## src/rtl/usr_pkg.sv

```systemverilog
// Shared types for the universal shift register.
// USR_ROTATE_EN enables the ROR/ROL modes; without it those modes behave as HOLD.
package usr_pkg;

    typedef enum logic [2:0] {
        MODE_HOLD  = 3'd0,
        MODE_SHR   = 3'd1,
        MODE_SHL   = 3'd2,
        MODE_LOAD  = 3'd3,
        MODE_ROR   = 3'd4,
        MODE_ROL   = 3'd5,
        MODE_ASR   = 3'd6,
        MODE_CLEAR = 3'd7
    } usr_mode_e;

    typedef enum logic {
        IDLE = 1'b0,
        RUN  = 1'b1
    } usr_state_e;

    function automatic logic is_step_mode(input usr_mode_e m);
        case (m)
            MODE_SHR, MODE_SHL, MODE_ASR: is_step_mode = 1'b1;
`ifdef USR_ROTATE_EN
            MODE_ROR, MODE_ROL:           is_step_mode = 1'b1;
`endif
            default:                      is_step_mode = 1'b0;
        endcase
    endfunction

endpackage

```

## src/rtl/usr_step_logic.sv

```systemverilog
// One shift/rotate step: next register value and the bit leaving the register.
// Rotate paths exist only when USR_ROTATE_EN is defined.
module usr_step_logic
    import usr_pkg::*;
#(
    parameter int WIDTH = 8
) (
    input  logic [2:0]       mode,
    input  logic [WIDTH-1:0] value,
    input  logic             ser_in_l,
    input  logic             ser_in_r,
    output logic [WIDTH-1:0] next_value,
    output logic             out_bit
);

    always_comb begin
        next_value = value;
        out_bit    = 1'b0;
        case (mode)
            MODE_SHR: begin
                next_value = {ser_in_l, value[WIDTH-1:1]};
                out_bit    = value[0];
            end
            MODE_SHL: begin
                next_value = {value[WIDTH-2:0], ser_in_r};
                out_bit    = value[WIDTH-1];
            end
            MODE_ASR: begin
                next_value = {value[WIDTH-1], value[WIDTH-1:1]};
                out_bit    = value[0];
            end
`ifdef USR_ROTATE_EN
            MODE_ROR: begin
                next_value = {value[0], value[WIDTH-1:1]};
                out_bit    = value[0];
            end
            MODE_ROL: begin
                next_value = {value[WIDTH-2:0], value[WIDTH-1]};
                out_bit    = value[WIDTH-1];
            end
`endif
            default: begin
                next_value = value;
                out_bit    = 1'b0;
            end
        endcase
    end

endmodule

```

## src/rtl/param_universal_shift_reg.sv

```systemverilog
// Parametrised universal shift register with command handshake and repeat count.
// USR_ROTATE_EN selects whether modes 4/5 rotate or act as HOLD.
//
// state | meaning
// IDLE  | ready for a command; single-step commands complete at the accept edge
// RUN   | steps 2..N of a multi-step command executing, one per edge
module param_universal_shift_reg
    import usr_pkg::*;
#(
    parameter int WIDTH = 8,
    parameter int CNT_W = 4
) (
    input  logic             clk,
    input  logic             rst,
    input  logic             cmd_valid,
    output logic             cmd_ready,
    input  logic [2:0]       cmd_mode,
    input  logic [CNT_W-1:0] cmd_count,
    input  logic [WIDTH-1:0] data_in,
    input  logic             ser_in_l,
    input  logic             ser_in_r,
    output logic [WIDTH-1:0] parallel_q,
    output logic             serial_q,
    output logic             busy,
    output logic             done
);

    usr_state_e       state, state_next;
    usr_mode_e        mode_q, mode_next;
    logic [CNT_W-1:0] cnt, cnt_next;
    logic [WIDTH-1:0] pq_next;
    logic             sq_next;
    logic             done_next;
    logic             accept;
    usr_mode_e        step_mode;
    logic [WIDTH-1:0] step_value;
    logic             step_bit;

    assign busy      = (state == RUN);
    assign cmd_ready = ~busy;
    assign accept    = cmd_valid & cmd_ready;
    assign step_mode = (state == RUN) ? mode_q : usr_mode_e'(cmd_mode);

    usr_step_logic #(.WIDTH(WIDTH)) u_step (
        .mode       (step_mode),
        .value      (parallel_q),
        .ser_in_l   (ser_in_l),
        .ser_in_r   (ser_in_r),
        .next_value (step_value),
        .out_bit    (step_bit)
    );

    always_comb begin
        state_next = state;
        mode_next  = mode_q;
        cnt_next   = cnt;
        pq_next    = parallel_q;
        sq_next    = serial_q;
        done_next  = 1'b0;
        if (state == RUN) begin
            pq_next = step_value;
            sq_next = step_bit;
            // cnt holds the steps still to run; reaching 1 means this edge is step N
            if (cnt == CNT_W'(1)) begin
                state_next = IDLE;
                done_next  = 1'b1;
            end else begin
                cnt_next = cnt - CNT_W'(1);
            end
        end else if (accept) begin
            done_next = 1'b1;
            mode_next = usr_mode_e'(cmd_mode);
            case (usr_mode_e'(cmd_mode))
                MODE_LOAD:  pq_next = data_in;
                MODE_CLEAR: pq_next = '0;
                default: begin
                    if (is_step_mode(usr_mode_e'(cmd_mode)) && cmd_count != '0) begin
                        pq_next = step_value;
                        sq_next = step_bit;
                        if (cmd_count > CNT_W'(1)) begin
                            state_next = RUN;
                            cnt_next   = cmd_count - CNT_W'(1);
                            done_next  = 1'b0;
                        end
                    end
                end
            endcase
        end
    end

    always_ff @(posedge clk or negedge rst) begin
        if (!rst) begin
            state      <= IDLE;
            mode_q     <= MODE_HOLD;
            cnt        <= '0;
            parallel_q <= '0;
            serial_q   <= 1'b0;
            done       <= 1'b0;
        end else begin
            state      <= state_next;
            mode_q     <= mode_next;
            cnt        <= cnt_next;
            parallel_q <= pq_next;
            serial_q   <= sq_next;
            done       <= done_next;
        end
    end

endmodule

```

## config.mk

```make
export PLATFORM = ihp-sg13g2
export DESIGN_NAME = param_universal_shift_reg
export DESIGN_NICKNAME = d
export VERILOG_FILES = /design/src/rtl/usr_pkg.sv /design/src/rtl/usr_step_logic.sv /design/src/rtl/param_universal_shift_reg.sv
export SDC_FILE = /design/constraint.sdc
export NUM_CORES = 1
export LEC_CHECK = 0
export ABC_CLOCK_PERIOD_IN_PS = 900
export BUFFER_PORTS_ARGS = -buffer_cell sg13g2_buf_2
export CORE_MARGIN = 24
export CORE_UTILIZATION = 30
export DETAILED_ROUTE_END_ITERATION = 10
export PLACE_DENSITY_LB_ADDON = 0.25
export SLEW_MARGIN = 20
export SYNTH_ARGS = -nofsm -noshare
export SYNTH_HDL_FRONTEND = slang
export SYNTH_SLANG_ARGS = --single-unit
```

## constraint.sdc

```tcl
create_clock -name clk -period 0.9 [get_ports clk]
set_input_delay 0.135 -clock clk [delete_from_list [all_inputs] [get_ports clk]]
set_output_delay 0.135 -clock clk [all_outputs]
set_load 0.02 [all_outputs]
```

==> results.md, run 1 <==
* Post-DP HPWL at around 4600 µm
* Crit path max-delay family: compound AO/OA/AOI/OAI gates
* Internal at 2.73 mW
* Critical path data arrival time at 1010 ps
* Worst reg2reg path startpoint: mode_q[2]$_DFFE_PN0P_
* Yosys warning total at 1
* Tightest Pin Transition at 227 ps
* Placed Cells incl. Taps at around 250
* Synth Net Count at about 190
* Starting Density at between 30% and 40%
* Hold WC Path Type: in2async
* Pwr per Cell Area at ~1200 nW/µm²
* Final Cell Area at between 3000 and 4000 µm²
* Most common library cell in the layout ignoring fill and taps: buf_2
* First-pass GRT wire length at around 9500 µm
* H-tree lvl count at 2
* Worst path most repeated cell: o21ai_1
* Final Critical Period at 959 ps
* Clock power frac at between 10% and 20%
* CTS tree: built
* Initial antenna violation count at 0
* R2R cell count at 6
* Yosys reg bits at 18
* Clock-pin slew on the worst setup and hold paths at 40 ps
* Clock Skews at between 7 and 8 ps
* Status: complete, but fails checks
* Worst setup margin at -58.6 ps
* RSZ-0062 raised after global routing: yes
* Worst Path Buf+Inv at 2
* Placed Area at about 3100 µm²
* Crit start category: register
* Clock sink count at 18
* Largest net degree at the start of global routing at 9
* Most frequent cells in the layout: buf_2 (42), buf_1 (37), o21ai_1 (23)
* Fin. Hold Viols at 0
* Grt ovf at 0
* DRC at 0
* Reg2reg end: parallel_q[6]$_DFFE_PN0P_
* Max-Slew Margin vs Limit at just over 90%
* Layout cell share with drive strength beyond 1 at between 20% and 30%
* Mapped Cells at 173
* Final non-filler cell total at 261
* Via density at 5.45
* Switching share of power at 32.3%
* Synthesized area at between 2000 and 2500 µm²
* Insertion delay to the later sink of the worst-skew pair at between 150 and 200 ps
* Period utilization at 107%
* Worst IR drop on VDD at ~0.0087 V
* Std cell rows at 23
* Setup crit end kind: register
* TNS Setup at -342 ps
* Routed WL at just under 6000 µm
* Total track usage at 4.27%
* Port Buf Inserts at 31
* Part of the Yosys area used for sequential elements at a little over a third
* Longest Clk Path Bufs at 2
* Critical Path RT at 960 ps
* I/O pin count at 32
* Failing checks: negative setup slack
* Final setup violating endpoints at 8
* Slowest Stage Delay on Critical Path at approximately 200 ps
* N_diodes at 0
* Post-synth cell types at 32
* 1st-pass router iterations at 4
* First-iteration detailed-routing DRC count at 64
* Crit Path Class: reg2reg
* Die Wd at 139 µm
* Syn avg cell area at 14.3 µm²
* Slowest cell on crit path: dfrbpq_1
* Comb pwr share at a little under half
* Max-cap violations at 0
* ANT nets after route at 0
* CTS buffer count at 5
* Clock root cell: buf_4
* CP cell instances: buf_2, nand2b_1, o21ai_1, buf_8, a221oi_1, o21ai_1
* Layout area overhead at 34.2%
* Layout net count at 280
* Pleak at roughly 300 nW
* Switch Pwr at 1.30 mW
* Share of power burned in registers at about 44%
* Fill cells at between 500 and 600
* Die Ht at 139 µm
* Final slew viol count at 0
* DR vias at around 1400
* DR WL/cell at between 20 and 25 µm
* Core area at 7890 µm²
* Max-fanout violation count at 0
* Final GP Congestion at 0.502
* Well tap count at 0
* Die ar. at between 15000 and 20000 µm²
* Worst Path Max Fanout at 8
* Synth Flop Type: dfrbpq_1
* Vias in the first global route at approximately 1600
* Worst reg2reg setup slack at -60 ps
* Max Freq at between 1000 and 1500 MHz
==> layout make-up <==
| class | count | area [µm²] | area share [%] |
|---|---|---|---|
| multi-input cells | 133 | 1400 | 42.2 |
| repair buffers | 88 | 851 | 25.6 |
| flip-flops and latches | 18 | 887 | 26.7 |
| clock buffers | 6 | 79.8 | 2.40 |
| inverters | 14 | 90.7 | 2.73 |
| clock inverters | 2 | 10.9 | 0.328 |
==> kinds of logic (layout without fill, tap and decap cells) <==
group / after synthesis / count (layout) / share of synthesized area (%)
muxes: 10 / 10 / 7.48
xor gates and xnor gates: 3 / 3 / 1.76
DFF: 18 / 18 / 35.6
and+or+nand+nor: 67 / 67 / 23.8
AOI/OAI and AO/OA: 53 / 53 / 22.4
buffers and inverters: 22 / 110 / 8.94
==> power by group through the flow <==
stage | combinational (mW) | sequential [mW] | clock, mW
after floorplan | 1.07 | 1.79 | 0
after global placement | 1.64 | 1.76 | 0
after detailed placement | 1.66 | 1.77 | 0
after CTS | 1.81 | 1.76 | 0.430
after global routing | 2.05 | 1.81 | 0.465
final | 1.86 | 1.76 | 0.420
==> metal layers <==
metal	vias up	wire, µm	global-route usage, %
Metal1	801	-	-
Metal2	619	3140	10.4
Metal3	2	2710	7.08
Metal4	0	2	0
Metal5	-	0	0
==> state kept, by name, summed over array words and instances (netlist names) <==
signal,cells
done,1
cnt,4
busy,1
mode_q,3
parallel_q,8
serial_q,1
==> worst max path at each step <==
stage / slack (ps) / to / cells past startpoint / from
2_1_floorplan: -50 / parallel_q[2]$_DFFE_PN0P_ / 6 / busy$_DFF_PN0_
3_3_place_gp: -180 / parallel_q[1]$_DFFE_PN0P_ / 6 / cmd_mode[0]
3_5_place_dp: -220 / parallel_q[6]$_DFFE_PN0P_ / 6 / cmd_mode[0]
4_1_cts: -50 / parallel_q[0]$_DFFE_PN0P_ / 7 / mode_q[0]$_DFFE_PN0P_
5_1_grt: -140 / parallel_q[6]$_DFFE_PN0P_ / 6 / mode_q[0]$_DFFE_PN0P_
6_report: -60 / parallel_q[6]$_DFFE_PN0P_ / 6 / mode_q[2]$_DFFE_PN0P_
==> stage by stage <==
| step | util (%) | power (mW) | setup WS (ps) | hold slack (ps) |
|---|---|---|---|---|
| 5_1_grt | 42.1 | 4.32 | -141 | 152 |
| 2_1_floorplan | - | 2.86 | -48.7 | 232 |
| 6_report | 42.1 | 4.04 | -58.6 | 152 |
| 3_5_place_dp | 39.2 | 3.42 | -223 | 306 |
| 4_1_cts | 41.4 | 4.00 | -51.2 | 151 |
| 3_3_place_gp | 39.2 | 3.40 | -183 | 294 |
==> Yosys cell counts, types with 3 or more instances <==
cell type  instances  area [µm²]
nand2_1           16         116
nor2_1             9        65.3
a221oi_1          11         160
o21ai_1           23         209
or2_1              7        63.5
nand2b_1          12         109
a21oi_1           14         127
dfrbpq_1          18         882
nor3_1             6        54.4
nor2b_1            5        45.4
mux2_1             8         145
a22oi_1            3        32.5
inv_1             14        76.2
==> what timing repair did <==
item                       4_1_cts  5_1_grt
gates resized for setup          7       10
hold endpoints to repair         0        0
pin swaps                        9        3
setup endpoints to repair       11       17
hold buffers                     0        0
setup buffers                    6        0
(Power assumes the default switching activity.)
==> run 2, diff against run 1 <==
CELL_PAD_IN_SITES_DETAIL_PLACEMENT = 1   (was default)
CELL_PAD_IN_SITES_GLOBAL_PLACEMENT = 2   (was default)
CORE_ASPECT_RATIO = 1.5   (was default)
==> results.md, run 2 (synthesized netlist as in run 1, its figures left out) <==
* Via density at 5.92 (+8.6%)
* I/O pin count at 32 (unchanged)
* Die Wd at 122 µm (-12%)
* Clock power frac at 10.1% (-0.3 points)
* Most common library cell in the layout ignoring fill and taps: buf_2
* Crit start category: register
* Initial antenna violation count at 0 (unchanged)
* Critical Path RT at 960 ps (about the same)
* Grt ovf at 0 (unchanged)
* Pleak at 271 nW (-9.7%)
* Pre-CTS setup slack at -269 ps (-46.8 ps)
* Die ar. at 19500 µm² (+0.94%)
* Final GP Congestion at 0.473 (-5.8%)
* Routed WL at 7160 µm (+22%)
* Final Critical Period at 1070 ps (+114 ps)
* DR vias at 1544 (+8.6%)
* Longest Clk Path Bufs at 2 (unchanged)
* H-tree lvl count at 2 (unchanged)
* Share of power burned in registers at 41.9% (-1.8 points)
* ANT nets after route at 0 (unchanged)
* Die Ht at 159 µm (+15%)
* Switching share of power at 33.7% (+1.4 points)
* Top flop regs: parallel_q x8, cnt x4, mode_q x3
* Clock Skews at 4.41 ps (-3.25 ps)
* DR WL/cell at 27.4 µm (+22%)
* Core area at 7820 µm² (-0.81%)
* RSZ-0062 raised after global routing: yes
* Status: complete, but fails checks
* Worst setup margin at -172 ps (-114 ps)
* Critical path data arrival time at 1130 ps (+120 ps)
* Clock root cell: buf_4
* Switch Pwr at 1.43 mW (+9.2%)
* Fin. Hold Viols at 0 (unchanged)
* First-iteration detailed-routing DRC count at 95 (+48%)
* Comb pwr share at 48.0% (+2.1 points)
* Pwr per Cell Area at 1260 nW/µm² (+4.0%)
* CTS buffer count at 5 (unchanged)
* Total track usage at 5.16% (+0.89 points)
* Clock-pin slew on the worst setup and hold paths at 50 ps (about the same)
* DRC at 0 (unchanged)
* Layout area overhead at 35.0%
* N_diodes at 0 (unchanged)
* Internal at 2.80 mW (+2.4%)
* CTS tree: built
* Layout net count at 281 (+0.36%)
* Period utilization at 119% (+13 points)
* Failing checks: negative setup slack
* Clock sink count at 18 (unchanged)
* Largest net degree at the start of global routing at 9 (unchanged)
* Max-fanout violation count at 0 (unchanged)
* Std cell rows at 28 (+22%)
* Post-DP HPWL at 5600 µm (+22%)
* Setup crit end kind: register
* Port Buf Inserts at 31 (unchanged)
* Starting Density at 31.6% (+0.25 points)
* Largest register FFs at 8 (unchanged)
* Max-cap violations at 0 (unchanged)
* Worst Path Max Fanout at 8 (unchanged)
* Vias in the first global route at 1602 (+2.4%)
* Max Freq at 933 MHz (-11%)
* First-pass GRT wire length at 11100 µm (+17%)
* Tightest Pin Transition at 241 ps (+13.9 ps)
* 1st-pass router iterations at 6 (+2)
* Hold WC Path Type: in2async
* Layout cell share with drive strength beyond 1 at 27.6% (+0.38 points)
* Crit Path Class: reg2reg
* Final slew viol count at 0 (unchanged)
* Worst IR drop on VDD at 0.00859 V (-1.4%)
* TNS Setup at -1260 ps (-920 ps)
* Insertion delay to the later sink of the worst-skew pair at 190 ps (about the same)
* Max-Slew Margin vs Limit at 90.4% (-0.56 points)
* Largest register by flop count: parallel_q
* Well tap count at 0 (unchanged)
* Most frequent cells in the layout: buf_2 (46), buf_1 (35), o21ai_1 (23)
* Final setup violating endpoints at 9 (+1)
run 2: timing repair:
action,in CTS,in global routing
hold buffers,0,0
pin swaps,11,5
resized for setup,7,20
setup buffers,5,6
endpoints found under the setup margin,14,15
endpoints found under the hold margin,0,0
run 2: power groups by stage:
stage | sequential (mW) | clock, mW | combinational, mW
floorplan | 1.79 | 0 | 1.07
global placement | 1.76 | 0 | 1.60
detailed placement | 1.78 | 0 | 1.66
CTS | 1.77 | 0.432 | 1.76
global route | 1.81 | 0.463 | 2.20
finish | 1.77 | 0.425 | 2.03
run 2: worst max-delay path, stage by stage, from the launching register on:
cell and delay, ps:
dfrbpq_2 200, inv_2 30, or3_1 170, buf_2 90
a21oi_2 180, buf_1 130, o21ai_1 70, a22oi_1 70
run 2: worst paths after layout:
path,from,to,slack (ps),cells after the start
worst min register to register,serial_q$_DFFE_PN0P_,serial_q$_DFFE_PN0P_,300,2
worst max register to register,mode_q[0]$_DFFE_PN0P_,serial_q$_DFFE_PN0P_,-170,7
worst max-delay path,mode_q[0]$_DFFE_PN0P_,serial_q$_DFFE_PN0P_,-170,7
min in group clk,ser_in_r,parallel_q[0]$_DFFE_PN0P_,220,3
worst min-delay path,rst,busy$_DFF_PN0_,170,1
max in group asynchronous,rst,parallel_q[3]$_DFFE_PN0P_,540,2
run 2: layer usage:
metal / vias up / wire [µm] / track usage [%]
Metal5: - / 0 / 0
Metal1: 803 / - / -
Metal2: 715 / 4390 / 14.5
Metal4: 0 / 131 / 0
Metal3: 26 / 2640 / 6.84
run 2: final cells by class:
| cell class | instances | area (µm²) |
|---|---|---|
| flip-flops and latches | 18 | 885 |
| multi-input cells | 133 | 1400 |
| clock buffers | 5 | 72.6 |
| fillers | 599 | 4480 |
| inverters | 14 | 90.7 |
| clock inverters | 2 | 10.9 |
| repair buffers | 89 | 885 |
run 2: stage by stage:
step	power (mW)	utilization, %	instance area [µm²]	cells	hold slack [ps]
after global routing	4.48	42.7	3340	261	167
after floorplan	2.86	-	2520	173	232
after global placement	3.36	38.9	3040	244	289
after CTS	3.96	40.7	3180	256	165
final	4.22	42.7	3340	261	166
after detailed placement	3.44	38.9	3040	244	291
==> run 3, diff against run 2 <==
SKIP_CTS_REPAIR_TIMING = 1   (was default)
==> results.md, run 3 (synthesized netlist as in run 1, its figures left out) <==
* Status: complete, but fails checks
* Failing checks: negative setup slack
* First-pass GRT wire length at 11000 µm (-1.3%)
* Worst setup path endpoint: parallel_q[4]$_DFFE_PN0P_
* Die Wd at 122 µm (unchanged)
* Post-DP HPWL at 5600 µm (unchanged)
* Worst reg2reg setup slack at -170 ps (about the same)
* Clock power frac at 10.0% (about the same)
* Crit start category: register
* Final Critical Period at 1070 ps (-6.07 ps)
* Slowest cell on crit path: dfrbpq_2
* Max-Slew Margin vs Limit at 90.6% (+0.19 points)
* Pleak at 270 nW (-0.51%)
* Max-cap violations at 0 (unchanged)
* Final setup violating endpoints at 8 (-1)
* Fill cells at 599 (unchanged)
* Layout cell share with drive strength beyond 1 at 27.1% (-0.49 points)
* Max-fanout violation count at 0 (unchanged)
* Well tap count at 0 (unchanged)
* Worst setup margin at -166 ps (+6.07 ps)
* Most common library cell in the layout ignoring fill and taps: buf_2
* Reg2reg end: parallel_q[4]$_DFFE_PN0P_
* Routed WL at 7170 µm (+0.11%)
* Pre-CTS setup slack at -269 ps (unchanged)
* First-iteration detailed-routing DRC count at 101 (+6.3%)
* Std cell rows at 28 (unchanged)
* Insertion delay to the later sink of the worst-skew pair at 190 ps (about the same)
* Crit Path Class: reg2reg
* TNS Setup at -1080 ps (+182 ps)
* Slowest Stage Delay on Critical Path at 200 ps (about the same)
* I/O pin count at 32 (unchanged)
* Layout net count at 282 (+0.36%)
* Final slew viol count at 0 (unchanged)
* CP cell instances: inv_2, or3_1, buf_2, a21oi_2, a221oi_1, o21ai_1
* DR WL/cell at 27.4 µm (-0.27%)
* Hold WC Path Type: in2async
* Initial antenna violation count at 0 (unchanged)
* Switch Pwr at 1.41 mW (-1.4%)
* Clock Skews at 5.40 ps (+0.985 ps)
* Longest Clk Path Bufs at 2 (unchanged)
* Clock root cell: buf_4
* Clock sink count at 18 (unchanged)
* CTS buffer count at 5 (unchanged)
* Worst Path Max Fanout at 8 (unchanged)
* Fin. Hold Viols at 0 (unchanged)
* Final GP Congestion at 0.473 (unchanged)
* Top flop regs: parallel_q x8, cnt x4, mode_q x3
* Tightest Pin Transition at 236 ps (-4.88 ps)
* Setup crit end kind: register
* Worst IR drop on VDD at 0.0109 V (+27%)
* Internal at 2.83 mW (+1.2%)
* RSZ-0062 raised after global routing: yes
* Largest net degree at the start of global routing at 9 (unchanged)
* Die ar. at 19500 µm² (unchanged)
* Core area at 7820 µm² (unchanged)
* Layout area overhead at 36.3%
* 1st-pass router iterations at 4 (-2)
* Switching share of power at 33.2% (-0.58 points)
* Pwr per Cell Area at 1260 nW/µm² (-0.63%)
* Grt ovf at 0 (unchanged)
* Vias in the first global route at 1585 (-1.1%)
* H-tree lvl count at 2 (unchanged)
* Clock-pin slew on the worst setup and hold paths at 50 ps (about the same)
* R2R cell count at 6 (-1)
* Starting Density at 31.6% (unchanged)
* ANT nets after route at 0 (unchanged)
* Most frequent cells in the layout: buf_2 (42), buf_1 (38), o21ai_1 (23)
* Period utilization at 118% (-0.67 points)
* Port Buf Inserts at 31 (unchanged)
* Worst Setup SP: mode_q[0]$_DFFE_PN0P_
* Comb pwr share at 48.0% (about the same)
* Largest register by flop count: parallel_q
* Max Freq at 938 MHz (+0.57%)
* DR vias at 1582 (+2.5%)
* Via density at 6.04 (+2.1%)
* Share of power burned in registers at 41.9% (about the same)
* Critical Path RT at 950 ps (about the same)
* N_diodes at 0 (unchanged)
* Critical path data arrival time at 1120 ps (about the same)
* DRC at 0 (unchanged)
* CTS tree: built
* Die Ht at 159 µm (unchanged)
* Largest register FFs at 8 (unchanged)
* Worst reg2reg path startpoint: mode_q[0]$_DFFE_PN0P_
* Total track usage at 5.09% (-0.073 points)
run 3: cell count changes in the layout (fill, tap and decap cells not counted), sizes merged:
cell  delta
buf      +1
run 3: power groups by stage:
stage                     sequential (mW)  clock, mW  combinational [mW]
after floorplan                      1.79          0                1.07
after global placement               1.76          0                1.60
after detailed placement             1.78          0                1.66
after CTS                            1.77      0.432                1.68
after global routing                 1.82      0.465                2.22
final                                1.78      0.425                2.04
run 3: area by class of cell:
class	instances	area (µm²)	area share, %
timing repair buffer	90	918	27.2
multi-input combinational	133	1390	41.3
sequential	18	887	26.3
clock inverter	2	10.9	0.323
clock buffer	5	72.6	2.15
inverter	14	90.7	2.69
run 3: critical path, delay by kind of cell, from the launching register on:
| family | cells | cell delay [ps] |
|---|---|---|
| simple gates | 1 | 170 |
| compound gates | 3 | 430 |
| flops | 1 | 200 |
| buf+inv | 2 | 120 |
run 3: metal layers:
| layer | vias to the layer above | part of all wire [%] | routed length [µm] | global-route usage (%) |
|---|---|---|---|---|
| Metal5 | - | 0 | 0 | 0 |
| Metal1 | 806 | - | - | - |
| Metal2 | 743 | 60 | 4310 | 14.1 |
| Metal4 | 0 | 2.9 | 210 | 0 |
| Metal3 | 33 | 37 | 2650 | 6.93 |
run 3: metrics by stage:
step | hold WS [ps] | cells | util (%) | cell area, µm² | power, mW
2_1_floorplan | 232 | 173 | - | 2520 | 2.86
3_3_place_gp | 289 | 244 | 38.9 | 3040 | 3.36
3_5_place_dp | 291 | 244 | 38.9 | 3040 | 3.44
4_1_cts | 165 | 251 | 39.9 | 3120 | 3.88
5_1_grt | 167 | 262 | 43.1 | 3370 | 4.51
6_report | 167 | 262 | 43.1 | 3370 | 4.24
run 3: worst min-delay path by stage:
stage / to / from / slack (ps)
finish: busy$_DFF_PN0_ / rst / 170
global route: busy$_DFF_PN0_ / rst / 170
CTS: cnt[0]$_DFFE_PN0P_ / rst / 160
detailed placement: serial_q$_DFFE_PN0P_ / serial_q$_DFFE_PN0P_ / 290
global placement: serial_q$_DFFE_PN0P_ / serial_q$_DFFE_PN0P_ / 290
floorplan: cnt[0]$_DFFE_PN0P_ / rst / 230
